`config.mk`:
```
export PLATFORM = ihp-sg13g2
export DESIGN_NAME = alu_op_issuer
export DESIGN_NICKNAME = d
export VERILOG_FILES = /design/src/rtl/alu_pkg.sv /design/src/rtl/alu_latency_counter.sv /design/src/rtl/alu_op_issuer.sv
export SDC_FILE = /design/constraint.sdc
export NUM_CORES = 1
export LEC_CHECK = 0
export BUFFER_PORTS_ARGS = -buffer_cell sg13g2_buf_2
export CORE_AREA = 18 18 81 84
export CTS_CLUSTER_DIAMETER = 30
export CTS_CLUSTER_SIZE = 5
export DETAILED_ROUTE_END_ITERATION = 12
export DIE_AREA = 0 0 99 102
export GPL_TIMING_DRIVEN = 0
export HOLD_SLACK_MARGIN = 0.15
export PLACE_DENSITY = 0.84
export REMOVE_ABC_BUFFERS = 1
export SYNTH_ARGS = -nofsm -noshare
export SYNTH_HDL_FRONTEND = slang
export SYNTH_SLANG_ARGS = --single-unit
```
`constraint.sdc`:
```
create_clock -name clock -period 2.46 [get_ports clock]
set_input_delay 0.369 -clock clock [delete_from_list [all_inputs] [get_ports clock]]
set_output_delay 0.369 -clock clock [all_outputs]
set_load 0.005 [all_outputs]
```
`src/rtl/alu_pkg.sv`:
```
// Shared definitions for the add_subtract issuer: opcodes, FSM states,
// flag bit positions and the supported-opcode decoder.
package alu_pkg;

    localparam int OP_WIDTH = 4;

    localparam logic [OP_WIDTH-1:0] OP_NOP = 4'b0000;
    localparam logic [OP_WIDTH-1:0] OP_ADD = 4'b0001;
    localparam logic [OP_WIDTH-1:0] OP_SUB = 4'b0010;

    localparam int FLAG_N = 3;
    localparam int FLAG_Z = 2;
    localparam int FLAG_C = 1;
    localparam int FLAG_V = 0;

    typedef enum logic [1:0] {
        IDLE  = 2'd0,
        DRIVE = 2'd1,
        RESP  = 2'd2
    } state_t;

    function automatic logic is_supported(
        input logic [OP_WIDTH-1:0] op
    );
        logic ok;
        ok = 1'b0;
        unique case (1'b1)
            (op == OP_ADD): ok = 1'b1;
            (op == OP_SUB): ok = 1'b1;
            default:        ok = 1'b0;
        endcase
        return ok;
    endfunction

endpackage

```
`src/rtl/alu_latency_counter.sv`:
```
// Load/decrement latency counter; done is high while the count is zero.
// Ports: clock, reset_n (sync, active-low), load, load_value, dec, count, done.
module alu_latency_counter #(
    parameter int CW = 4
) (
    input  logic          clock,
    input  logic          reset_n,
    input  logic          load,
    input  logic [CW-1:0] load_value,
    input  logic          dec,
    output logic [CW-1:0] count,
    output logic          done
);

    always_ff @(posedge clock) begin
        if (!reset_n) begin
            count <= '0;
        end else if (load) begin
            count <= load_value;
        end else if (dec && (count != '0)) begin
            count <= count - 1'b1;
        end
    end

    assign done = (count == '0);

endmodule

```
`src/rtl/alu_op_issuer.sv`:
```
// Issues one command at a time to add_subtract and returns its result.
// Ports: clock, reset_n, cmd_* (valid/ready in), alu_* (to/from ALU),
// rsp_* (valid/ready out), busy. ALU_ISSUER_FLAGS_EN adds rsp_flags.
module alu_op_issuer #(
    parameter int WIDTH       = 4,
    parameter int OP_WIDTH    = 4,
    parameter int ALU_LATENCY = 1
) (
    input  logic                clock,
    input  logic                reset_n,
    input  logic                cmd_valid,
    output logic                cmd_ready,
    input  logic [OP_WIDTH-1:0] cmd_op,
    input  logic [WIDTH-1:0]    cmd_a,
    input  logic [WIDTH-1:0]    cmd_b,
    output logic [OP_WIDTH-1:0] alu_op,
    output logic [WIDTH-1:0]    alu_a,
    output logic [WIDTH-1:0]    alu_b,
    input  logic [WIDTH-1:0]    alu_result,
    output logic                rsp_valid,
    input  logic                rsp_ready,
    output logic [WIDTH-1:0]    rsp_result,
    output logic                rsp_err,
`ifdef ALU_ISSUER_FLAGS_EN
    output logic [3:0]          rsp_flags,
`endif
    output logic                busy
);

    import alu_pkg::*;

    localparam int CW = 4;
    localparam logic [CW-1:0] LAT = CW'(ALU_LATENCY);

    state_t state;

    logic          accept;
    logic          legal;
    logic          cnt_load;
    logic          cnt_dec;
    logic [CW-1:0] cnt;
    logic          cnt_done;

    assign cmd_ready = (state == IDLE);
    assign busy      = (state != IDLE);
    assign accept    = cmd_valid && cmd_ready;
    assign legal     = is_supported(cmd_op);
    assign cnt_load  = accept && legal;
    assign cnt_dec   = (state == DRIVE);

    // Operands are registered at accept, so the ALU sees them one cycle
    // later; the counter then runs LAT more cycles before capture.
    alu_latency_counter #(.CW(CW)) u_cnt (
        .clock      (clock),
        .reset_n    (reset_n),
        .load       (cnt_load),
        .load_value (LAT),
        .dec        (cnt_dec),
        .count      (cnt),
        .done       (cnt_done)
    );

`ifdef ALU_ISSUER_FLAGS_EN
    function automatic logic [3:0] calc_flags(
        input logic [OP_WIDTH-1:0] op,
        input logic [WIDTH-1:0]    a,
        input logic [WIDTH-1:0]    b
    );
        logic [WIDTH:0] s;
        logic           v;
        logic [3:0]     f;
        if (op == OP_SUB) begin
            // C is the carry of a + ~b + 1, i.e. no-borrow
            s = {1'b0, a} + {1'b0, ~b} + {{WIDTH{1'b0}}, 1'b1};
            v = (a[WIDTH-1] != b[WIDTH-1]) &&
                (s[WIDTH-1] != a[WIDTH-1]);
        end else begin
            s = {1'b0, a} + {1'b0, b};
            v = (a[WIDTH-1] == b[WIDTH-1]) &&
                (s[WIDTH-1] != a[WIDTH-1]);
        end
        f         = '0;
        f[FLAG_N] = s[WIDTH-1];
        f[FLAG_Z] = (s[WIDTH-1:0] == '0);
        f[FLAG_C] = s[WIDTH];
        f[FLAG_V] = v;
        return f;
    endfunction
`endif

    always_ff @(posedge clock) begin
        if (!reset_n) begin
            state      <= IDLE;
            alu_op     <= OP_NOP;
            alu_a      <= '0;
            alu_b      <= '0;
            rsp_valid  <= 1'b0;
            rsp_result <= '0;
            rsp_err    <= 1'b0;
`ifdef ALU_ISSUER_FLAGS_EN
            rsp_flags  <= '0;
`endif
        end else begin
            case (state)
                IDLE: begin
                    if (accept) begin
                        if (legal) begin
                            alu_op <= cmd_op;
                            alu_a  <= cmd_a;
                            alu_b  <= cmd_b;
                            state  <= DRIVE;
                        end else begin
                            rsp_result <= '0;
                            rsp_err    <= 1'b1;
                            rsp_valid  <= 1'b1;
`ifdef ALU_ISSUER_FLAGS_EN
                            rsp_flags  <= '0;
`endif
                            state      <= RESP;
                        end
                    end
                end
                DRIVE: begin
                    if (cnt_done) begin
                        rsp_result <= alu_result;
                        rsp_err    <= 1'b0;
                        rsp_valid  <= 1'b1;
`ifdef ALU_ISSUER_FLAGS_EN
                        rsp_flags  <= calc_flags(alu_op, alu_a, alu_b);
`endif
                        state      <= RESP;
                    end
                end
                RESP: begin
                    if (rsp_ready) begin
                        rsp_valid <= 1'b0;
                        alu_op    <= OP_NOP;
                        state     <= IDLE;
                    end
                end
                default: begin
                    state <= IDLE;
                end
            endcase
        end
    end

endmodule
```
## Word-level counts from Yosys, hierarchy flattened

Cells that the tools add are included.

| word-level totals | value |
|---|---|
| output and inout bits | 20 |
| flip-flop bits (word level) | 24 |

| cells by class | value |
|---|---|
| mux-type cells | 23 |
| add/subtract/negate cells | 1 |
| bitwise logic cells | 1 |
| reduce and logical (&&, ||, !) cells | 18 |
| eq/ne operators | 9 |

Operators with widths:

| kind | count |
|---|---|
| 4-bit two-way mux | 6 |
| 4-bit case mux with 2 select lines | 2 |
| 1-bit two-way mux | 8 |
| 2-bit two-way mux | 4 |
| 4-bit AND reduction | 2 |
| 2-bit nonzero test | 4 |
| 2-bit inequality test (second input constant) | 3 |
| 2-bit case mux with 3 select lines | 1 |
| 3-bit AND reduction | 2 |
| 5-bit AND reduction | 1 |
| 4-bit by 1-bit == test with 1-bit output (second input constant) | 1 |
| 4-bit by 2-bit == test with 1-bit output (second input constant) | 1 |
| 4-bit zero test | 1 |
| 2-bit by 1-bit inequality test with 1-bit output (second input constant) | 2 |
| 4-bit nonzero test | 1 |
| 2-bit OR reduction | 2 |
| 4-bit by 1-bit subtractor with 4-bit output (second input constant) | 1 |
| 1-bit logical AND | 3 |
| 1-bit case mux with 3 select lines | 1 |
| 3-bit nonzero test | 1 |
| 2-bit by 1-bit == test with 1-bit output (second input constant) | 1 |
| 2-bit == test (second input constant) | 1 |
| 2-bit zero test | 1 |
| 1-bit case mux with 2 select lines | 1 |
| 1-bit NOT | 1 |

## Logic depth before layout (Yosys ltp)

Gate-level depths: netlist of run 1.

| depth | value |
|---|---|
| depth after elaboration | 6 |
| gate-level depth with buffers | 5 |
| depth with buffers taken out | 4 |

## By module

Synthesis of run 1 repeated with hierarchy kept, for this count alone.

| second synthesis, totals | value |
|---|---|
| cell total of the unflattened synthesis | 139 |
| area total of the unflattened synthesis | 2307.8 um^2 |

Modules (own cells, without submodules):

| module | area an instance (um^2) | cells each | instances | seq. area each (um^2) |
|---|---|---|---|---|
| alu_op_issuer | 1874.2 | 110 | 1 | 979.8 |
| alu_latency_counter | 433.6 | 29 | 1 | 196.0 |

## Worst setup path after synthesis of run 1

OpenSTA, ideal clock, no wires.

| timing | value |
|---|---|
| path type | input to register |
| from | input cmd_op[1] |
| to | register alu_a[0] |
| path buffers | 1 |
| stages on the path | 5 |
| arrival | 971 ps |
| slack | 1372 ps |
| cells stage by stage | xor2_1 -> nand4_1 -> buf_4 -> mux2_1 -> and2_1 |

| between the ends | value |
|---|---|
| longest elaborated chain between the ends | 4 |

Ends and longest elaborated chain:

| element | line | source |
|---|---|---|
| from (decl) | alu_op_issuer.sv:13 | `input logic [OP_WIDTH-1:0] cmd_op,` |
| 4-bit by 1-bit == test with 1-bit output / 4-bit by 2-bit == test with 1-bit output (equally long branches) | alu_pkg.sv:28, alu_pkg.sv:29 |  |
| 2-bit OR reduction (no source line) * | -- |  |
| 1-bit two-way mux * | alu_pkg.sv:27 | `unique case (1'b1)` |
| 3-bit AND reduction (no source line) * | -- |  |
| to (signal assigned) | alu_op_issuer.sv:109 | `alu_a <= cmd_a;` |
| to (decl) | alu_op_issuer.sv:17 | `output logic [WIDTH-1:0] alu_a,` |

Every way passes the cells marked *; elsewhere a longest branch is shown, timed or not.
A chain may end at the register's enable or synchronous reset.

## Worst setup path after layout of run 1

| timing | value |
|---|---|
| from | input cmd_op[0] |
| to | register alu_b[1] |

| between the ends | value |
|---|---|
| longest elaborated chain between the ends | 4 |

Ends and longest elaborated chain:

| element | line | source |
|---|---|---|
| 4-bit by 1-bit == test with 1-bit output / 4-bit by 2-bit == test with 1-bit output (equally long branches) | alu_pkg.sv:28, alu_pkg.sv:29 |  |
| 2-bit OR reduction (no source line) * | -- |  |
| 1-bit two-way mux * | alu_pkg.sv:27 |  |
| 3-bit AND reduction (no source line) * | -- |  |
| to (signal assigned) | alu_op_issuer.sv:110 | `alu_b <= cmd_b;` |
| to (decl) | alu_op_issuer.sv:18 | `output logic [WIDTH-1:0] alu_b,` |

Marks and branches as above.

==> flow_summary.ini, run 1 <==
[finish]
fin_cells = 178
num-nets-final = 200
fin_area_sq_mm = 0.00260
layout-drive-gt1-share_pct = 25.8
area.growth.synth_to_final_pct = 27.4
nFillCells = 218
antennaDiodeCount = 0

[placed_design]
placed_area_sq_mm = 0.00255
place_congestion = 0.498
io_buffer_count = 39
pre_cts_ws_ps = 927
dpl.hpwl_mm = 3.31
dp_cells = 173

[logic_synthesis]
synth_cell_type_count = 23
syn_area_sq_mm = 0.00204
avgSynthCellArea_sq_um = 18.4
yosysWarnings = 1
ys_seq_area_share_pct = 57.7
synthCells = 111
ys_seq_elements = 24

[floorplanning]
rows = 17
tap_cells = 0
io-pin-count = 40
die_w_microns = 99
dieArea_sq_mm = 0.0101
die_h_microns = 102
core_sq_mm = 0.00401
start_util_pct = 50.9

[route]
via_count = 939
ant_nets = 0
drtPass1Iterations = 4
drt_wl_total_mm = 3.94
drt_iter0_drc = 59
drc_errors = 0
vias_per_cell = 5.28
wl_per_cell_microns = 22.1

[timing]
setup_ws_ps = 1120
hold_viol = 0
layout_min_cycle_time_ps = 1340
period_share_pct = 54.4
max_freq_ghz = 0.748
relSlewSlack_pct = 89.6
fanout_violations = 0
rsz0062_at_grt = no
slew_violations = 0
tns_ps = 0
clock_skew_ps = 12.4
setup_viol = 0
tightestPinTransition_ps = 261

[global_routing]
grt_usage_pct = 5.85
grt_pass1_wl_mm = 6.30
antenna_found_initial = 0
grt_max_degree = 9
grt_pass1_vias = 979
grt_overflow = 0

[clock_network]
cts_max_level = 2
clock_path_buffers = 2
cts_buffers = 5
clk_latency_ps = 200
cts_tree = built
cts_resized = 0
cts.sinks = 24
cts_hold_buf = 0
post-cts-setup-buffer-count = 0
clk_pin_slew_ps = 60
root_buffer = buf_2

[power_and_ir_drop]
p_leak_uw = 0.0978
power_density_mw_per_mm2 = 275
ir_drop_v = 0.00183
p_total_uw = 715

[job]
drv_cap = 0

[worst_setup_path]
cp-start-kind = primary input
end_kind = flip-flop
critical_path_peak_fanout = 8
critical_path_class = in2reg
cp.required_ps = 2530
critical_path_arrival_ps = 1410

[run_status]
status = complete, no violations

[min_path]
hp-class = reg2reg
[synthesized netlist by cell type (all sizes together)]
library cell / number / area share (%)
a21o: 1 / 0.62
a21oi: 11 / 4.9
a22oi: 2 / 1.1
and2: 10 / 4.4
and3: 2 / 1.2
buf: 3 / 1.4
dfrbpq: 24 / 58
inv: 9 / 2.4
mux2: 9 / 8.0
nand2: 4 / 1.4
nand2b: 4 / 1.8
nand3: 4 / 1.8
nand3b: 1 / 0.62
nand4: 3 / 1.6
nor2: 5 / 2.1
nor2b: 3 / 1.3
nor3: 5 / 2.2
o21ai: 8 / 3.6
or4: 1 / 0.71
tiehi: 1 / 0.36
xor2: 1 / 0.71
[placed cells by master (no fill, tap or decap), drive strengths merged, types with 5 or more instances in the layout]
| master | Yosys | layout |
|---|---|---|
| o21ai | 8 | 8 |
| nor2 | 5 | 5 |
| and2 | 10 | 10 |
| buf | 3 | 47 |
| a21oi | 11 | 11 |
| inv | 9 | 9 |
| tiehi | 1 | 24 |
| dfrbpq | 24 | 24 |
| nor3 | 5 | 5 |
| mux2 | 9 | 9 |
[through the flow]
stage | utilization, % | hold slack, ps
2_1_floorplan | - | 263
3_3_place_gp | 63.1 | 270
3_5_place_dp | 63.7 | 272
4_1_cts | 64.8 | 289
5_1_grt | 64.8 | 296
6_report | 64.8 | 284
[power by group]
part | total, uW | switching (uW) | internal (uW)
combinational | 58.8 | 30.8 | 28.0
sequential | 540 | 4.90 | 535
clock | 117 | 75.9 | 40.8
total | 715 | 112 | 604
[layer usage]
metal / global-route usage (%) / wire [microns]
Metal2: 17.2 / 2460
Metal3: 7.25 / 1340
Metal4: 0 / 131
Metal5: 0 / 0
[state kept, by name, indices dropped and copies added (netlist names)]
name         count
alu_op           4
alu_a            4
u_cnt.count      4
state            2
rsp_err          1
alu_b            4
rsp_result       4
rsp_valid        1
[area by class of cell]
cell class | count | area [sq um] | share of cell area [%]
multi-input combinational | 74 | 778 | 30.0
inverter | 9 | 49.0 | 1.89
timing repair buffer | 42 | 376 | 14.5
sequential | 24 | 1180 | 45.3
tie | 24 | 174 | 6.70
clock buffer | 5 | 45.4 | 1.75
[logic make-up after synthesis]
kind of cell | after synthesis | share of synthesized area (%)
buffers and inverters | 12 | 3.83
multiplexers | 9 | 8.01
flip-flops | 24 | 57.7
AO/OA/AOI/OAI | 22 | 10.1
other | 1 | 0.356
AND/OR/NAND/NOR | 42 | 19.3
XOR/XNOR | 1 | 0.712
[final timing paths]
kind | from | endpoint | slack [ps] | cells after the start
max | cmd_op[0] | alu_b[1] | 1120 | 6
min | alu_op[3] | alu_op[3] | 280 | 1
max reg2reg | state[1] | alu_b[1] | 1200 | 5
min reg2reg | alu_op[3] | alu_op[3] | 280 | 1
[critical path: stages]
cell,delay [ps]
buf_2,70
xor2_1,180
nand4_1,290
buf_1,240
mux2_1,170
and2_1,90
No activity file was read; power rests on OpenSTA's default activity.
==> run 2: changes to the inputs <==
ABC_AREA = 1   (was not set)
CORE_AREA = not set   (was 18 18 81 84)
CORE_UTILIZATION = 51   (was not set)
DIE_AREA = not set   (was 0 0 99 102)
PLACE_DENSITY = 0.82   (was 0.84)
clock period = 1.3 ns   (was 2.46 ns; I/O delays follow)
==> flow_summary.ini, run 2 <==
[route]
drt-metal2-wl_mm = 2.15
drtPass1Iterations = 4
drc_errors = 0
metal3WireLength_mm = 1.81
wl_metal4_microns = 193
wl_per_cell_microns = 19.9
drt_wl_total_mm = 4.15
via_count = 1033
ant_nets = 0
drt_iter0_drc = 47
vias_per_cell = 4.94

[clock_network]
cts_max_level = 2
clk_latency_ps = 200
clock_path_buffers = 2
cts_hold_buf = 0
clk_pin_slew_ps = 70
cts_buffers = 5
root_buffer = buf_2
cts.sinks = 24
cts_tree = built

[placed_design]
place_congestion = 0.494
io_buffer_count = 39
dpl.hpwl_mm = 3.46

[global_routing]
grt_pass1_vias = 1067
grt_usage_pct = 6.28
grt_overflow = 0
grt_pass1_wl_mm = 6.55
grt_max_degree = 9
antenna_found_initial = 0

[timing]
tns_ps = 0
slew_violations = 0
clock_skew_ps = 9.58
hold_viol = 0
period_share_pct = 87.6
rsz0062_at_grt = no
fanout_violations = 0
fin_hold_ws_ps = 174
max_freq_ghz = 0.878
setup_viol = 0
layout_min_cycle_time_ps = 1140
tightestPinTransition_ps = 193
relSlewSlack_pct = 92.3

[worst_setup_path]
crit_start = state[1]
end_kind = flip-flop
reg2reg_from = state[1]
rr_worst_depth = 8
crit_chain = nor2_2, inv_2, nor3_2, nand2_2, buf_2, buf_2, o21ai_1, a21oi_1
crit_path_frequent_cell = buf_2
critical_path_peak_fanout = 8
rrSetupSlack_ps = 160
cp-start-kind = flip-flop
critPathMaxStageDelay_ps = 230
critical_path.endpoint = alu_b[0]
critPathSlowestCell = dfrbpq_2
critical_path_arrival_ps = 1230
timing.rr.end = alu_b[0]
cp.required_ps = 1390
critical_path_class = reg2reg

[job]
drv_cap = 0

[floorplanning]
rows = 16
die_h_microns = 99.0
start_util_pct = 54.5
io-pin-count = 40
dieArea_sq_mm = 0.00980
die_w_microns = 99.0
tap_cells = 0
core_sq_mm = 0.00383

[logic_synthesis]
synthCells = 138
netlist_top_cells_area = dfrbpq_1 56%, nand2_1 8.0%, a21oi_1 7.8%
synth_cell_type_count = 20
synth_most_common_cell = dfrbpq_1
ys_seq_elements = 24
synth_area_leader_cell = dfrbpq_1
yosysWarnings = 1
synth_top_area_share_pct = 56.3
synth.cells.most_frequent = 24 x dfrbpq_1, 23 x nand2_1, 22 x inv_1
synth_ff_type = dfrbpq_1
syn_area_sq_mm = 0.00209
ys_seq_area_share_pct = 56.3
avgSynthCellArea_sq_um = 15.1

[power_and_ir_drop]
p_leak_uw = 0.0857
p_int_uw = 1210
comb_power_share_pct = 12.7
ir_drop_v = 0.00762
pwr-share-clk_pct = 14.9
seqPwrFrac_pct = 72.3
p_sw_share_pct = 18.2
power_density_mw_per_mm2 = 555
power.switching_uw = 270

[min_path]
hp-class = in2reg

[finish]
area.growth.synth_to_final_pct = 28.0
seqCellArea_sq_mm = 0.00118
layout-drive-gt1-share_pct = 25.8
antennaDiodeCount = 0
num-nets-final = 231
final_cell_mix = 46 x buf_2, 24 x tiehi, 23 x nand2_1, 23 x dfrbpq_1, 22 x inv_1
layout_commonest_cell = buf_2
nFillCells = 192
multi_input_area_sq_um = 742

[run_status]
status = complete, no violations
[run 2: cell type report]
type | count | area share, %
clock buffers | 5 | 1.70
flip-flops and latches | 24 | 44.0
inverters | 23 | 4.75
repair buffers | 46 | 15.3
multi-input cells | 87 | 27.7
tie cells | 24 | 6.51
[run 2: worst min path at each step]
stage | from | endpoint | slack, ps | depth (start not counted)
final | reset_n | rsp_result[0] | 170 | 3
after CTS | reset_n | rsp_result[0] | 170 | 3
after detailed placement | u_cnt.count[3] | u_cnt.count[3] | 270 | 2
after global routing | reset_n | rsp_result[0] | 150 | 3
after global placement | alu_op[2] | alu_op[2] | 270 | 2
after floorplan | u_cnt.count[3] | u_cnt.count[3] | 260 | 2
[run 2: cells by family after synthesis]
logic type / share of synthesized area, %
AOI/OAI and AO/OA: 13.4
buffers and inverters: 7.90
DFF: 56.3
other: 0.347
and+or+nand+nor: 22.1
[run 2: critical path, delay by kind of cell, from the launching register on]
| kind | cells | cell delay [ps] |
|---|---|---|
| buffers and inverters | 3 | 300 |
| flip-flops | 1 | 230 |
| AND/OR/NAND/NOR | 3 | 340 |
| AO/OA/AOI/OAI | 2 | 160 |
[run 2: power groups by stage]
stage | Combinational, uW | Sequential, uW | Clock, uW
floorplan | 95.6 | 1090 | 0
global placement | 173 | 1090 | 0
detailed placement | 187 | 1090 | 0
CTS | 189 | 1070 | 226
global route | 215 | 1080 | 254
finish | 189 | 1070 | 222
[run 2: timing repair]
action                     CTS  global route
pin swaps                    0             1
setup endpoints to repair    5             5
setup buffers                0             2
gates resized for setup      2             1
[run 2: routing by layer]
metal | global-route usage [%] | part of all wire, % | up-vias
Metal5 | 0 | 0 | -
Metal3 | 9.24 | 44 | 27
Metal1 | - | - | 576
Metal4 | 0.255 | 4.6 | 0
Metal2 | 16.6 | 52 | 430
[run 2: stage by stage]
step	cells	total power, uW	instance area [sq um]	utilization [%]	worst slack [ps]
global placement	197	1260	2570	67.1	200
floorplan	158	1190	2220	-	333
detailed placement	203	1280	2620	68.3	-67.7
CTS	208	1490	2670	69.6	9.44
global route	209	1540	2670	69.8	45.1
finish	209	1480	2670	69.8	162
==> run 3: changes to the inputs <==
ABC_CLOCK_PERIOD_IN_PS = 1300   (was not set)
BUFFER_PORTS_ARGS = -buffer_cell sg13g2_buf_4   (was -buffer_cell sg13g2_buf_2)
==> flow_summary.ini, run 3 (synthesis gave the netlist of run 2 again) <==
[timing]
rsz0062_at_grt = no
max_freq_ghz = 0.844
tns_ps = 0
setup_viol = 0
layout_min_cycle_time_ps = 1190
clock_skew_ps = 3.24
hold_viol = 0
slew_violations = 0
tightestPinTransition_ps = 188
period_share_pct = 91.2
relSlewSlack_pct = 92.5
fanout_violations = 0

[clock_network]
clk_latency_ps = 200
cts_tree = built
root_buffer = buf_2
clock_path_buffers = 2
clk_pin_slew_ps = 60
cts.sinks = 24
cts_max_level = 2
cts_buffers = 5

[global_routing]
grt_overflow = 0
grt_max_degree = 9
grt_pass1_wl_mm = 6.37
use_metal3_pct = 9.70
grt_usage_pct = 6.19
metal2_usage_pct = 15.2
use_metal4_pct = 0.612
antenna_found_initial = 0
busiest_layer = Metal2
grt_pass1_vias = 1084

[worst_setup_path]
rr_worst_depth = 8
critical_path_class = in2reg
critical_path_peak_fanout = 8
rrSetupSlack_ps = 120
cp-start-kind = primary input
critical_path_arrival_ps = 1260
cp.required_ps = 1370
end_kind = flip-flop
reg2reg_from = state[1]
timing.rr.end = alu_a[3]

[floorplanning]
die_w_microns = 99.0
dieArea_sq_mm = 0.00980
io-pin-count = 40
rows = 16
tap_cells = 0
die_h_microns = 99.0
start_util_pct = 54.5
core_sq_mm = 0.00383

[placed_design]
place_congestion = 0.509
io_buffer_count = 39
dp_cells = 203
dpl.hpwl_mm = 3.23

[run_status]
status = complete, no violations

[finish]
nFillCells = 173
area.growth.synth_to_final_pct = 38.5
num-nets-final = 231
fin_cells = 209
antennaDiodeCount = 0
layout-drive-gt1-share_pct = 25.8
multi_input_area_sq_um = 742
layout_commonest_cell = buf_4
seqCellArea_sq_mm = 0.00118
final_cell_mix = 39 x buf_4, 24 x tiehi, 23 x nand2_1, 23 x dfrbpq_1, 22 x inv_1
utilization_pct = 75.6

[job]
drv_cap = 0

[route]
wl_per_cell_microns = 19.3
vias_per_cell = 4.89
ant_nets = 0
via_count = 1021
drc_errors = 0
drtPass1Iterations = 4
drt_wl_total_mm = 4.02
drt_iter0_drc = 34

[power_and_ir_drop]
ir_drop_v = 0.00402
p_leak_uw = 0.0775
power_density_mw_per_mm2 = 526

[min_path]
whs_endpoint = rsp_result[3]
hold_path_depth = 3
hold_path_startpoint = alu_result[3]
hp-class = in2reg
[run 3: changes by cell type in the layout (fill, tap and decap cells not counted)]
cell           delta
buf_1             -1
buf_2            -39
buf_4            +39
dlygate4sd3_1     +1
[run 3: timing repair]
action	4_1_cts	5_1_grt
hold buffers	1	0
hold endpoints to repair	2	0
setup endpoints to repair	0	8
gates resized for setup	0	3
setup buffers	0	0
[run 3: area by class of cell]
| type | count | share of cell area (%) |
|---|---|---|
| clock buffers | 5 | 1.57 |
| inverters | 23 | 4.39 |
| multi-input cells | 87 | 25.6 |
| flip-flops and latches | 24 | 40.7 |
| tie cells | 24 | 6.02 |
| repair buffers | 46 | 21.7 |
[run 3: how the worst max path moves through the flow]
stage / endpoint / slack [ps] / start / cells after the start
2_1_floorplan: alu_a[0] / 330 / state[1] / 6
4_1_cts: alu_b[3] / 70 / state[1] / 8
6_report: alu_op[2] / 110 / reset_n / 6
5_1_grt: alu_op[3] / 10 / reset_n / 6
3_3_place_gp: alu_b[0] / 200 / cmd_op[2] / 7
3_5_place_dp: alu_b[3] / 90 / state[1] / 8
[run 3: per-layer routing]
metal | routed length (microns) | vias up
Metal1 | - | 571
Metal2 | 2140 | 428
Metal3 | 1760 | 22
Metal4 | 123 | 0
Metal5 | 0 | -
[run 3: worst max-delay path, stage by stage]
cell,delay [ps]
dlygate4sd3_1,360
buf_4,100
buf_1,180
buf_2,180
inv_1,120
nor3_1,110
[run 3: report_power, final]
group,total [uW],internal (uW),switching (uW)
clock,224,77.0,147
sequential,1080,1060,20.4
combinational,224,117,107
[run 3: through the flow]
step                hold slack, ps  total power, uW  setup WS [ps]  cell area [sq um]
finish                         181             1520            115               2900
detailed placement             269             1310           92.4               2830
CTS                            173             1530           69.2               2890
floorplan                      258             1190            333               2220
global placement               271             1300            200               2790
global route                   164             1590           14.9               2900
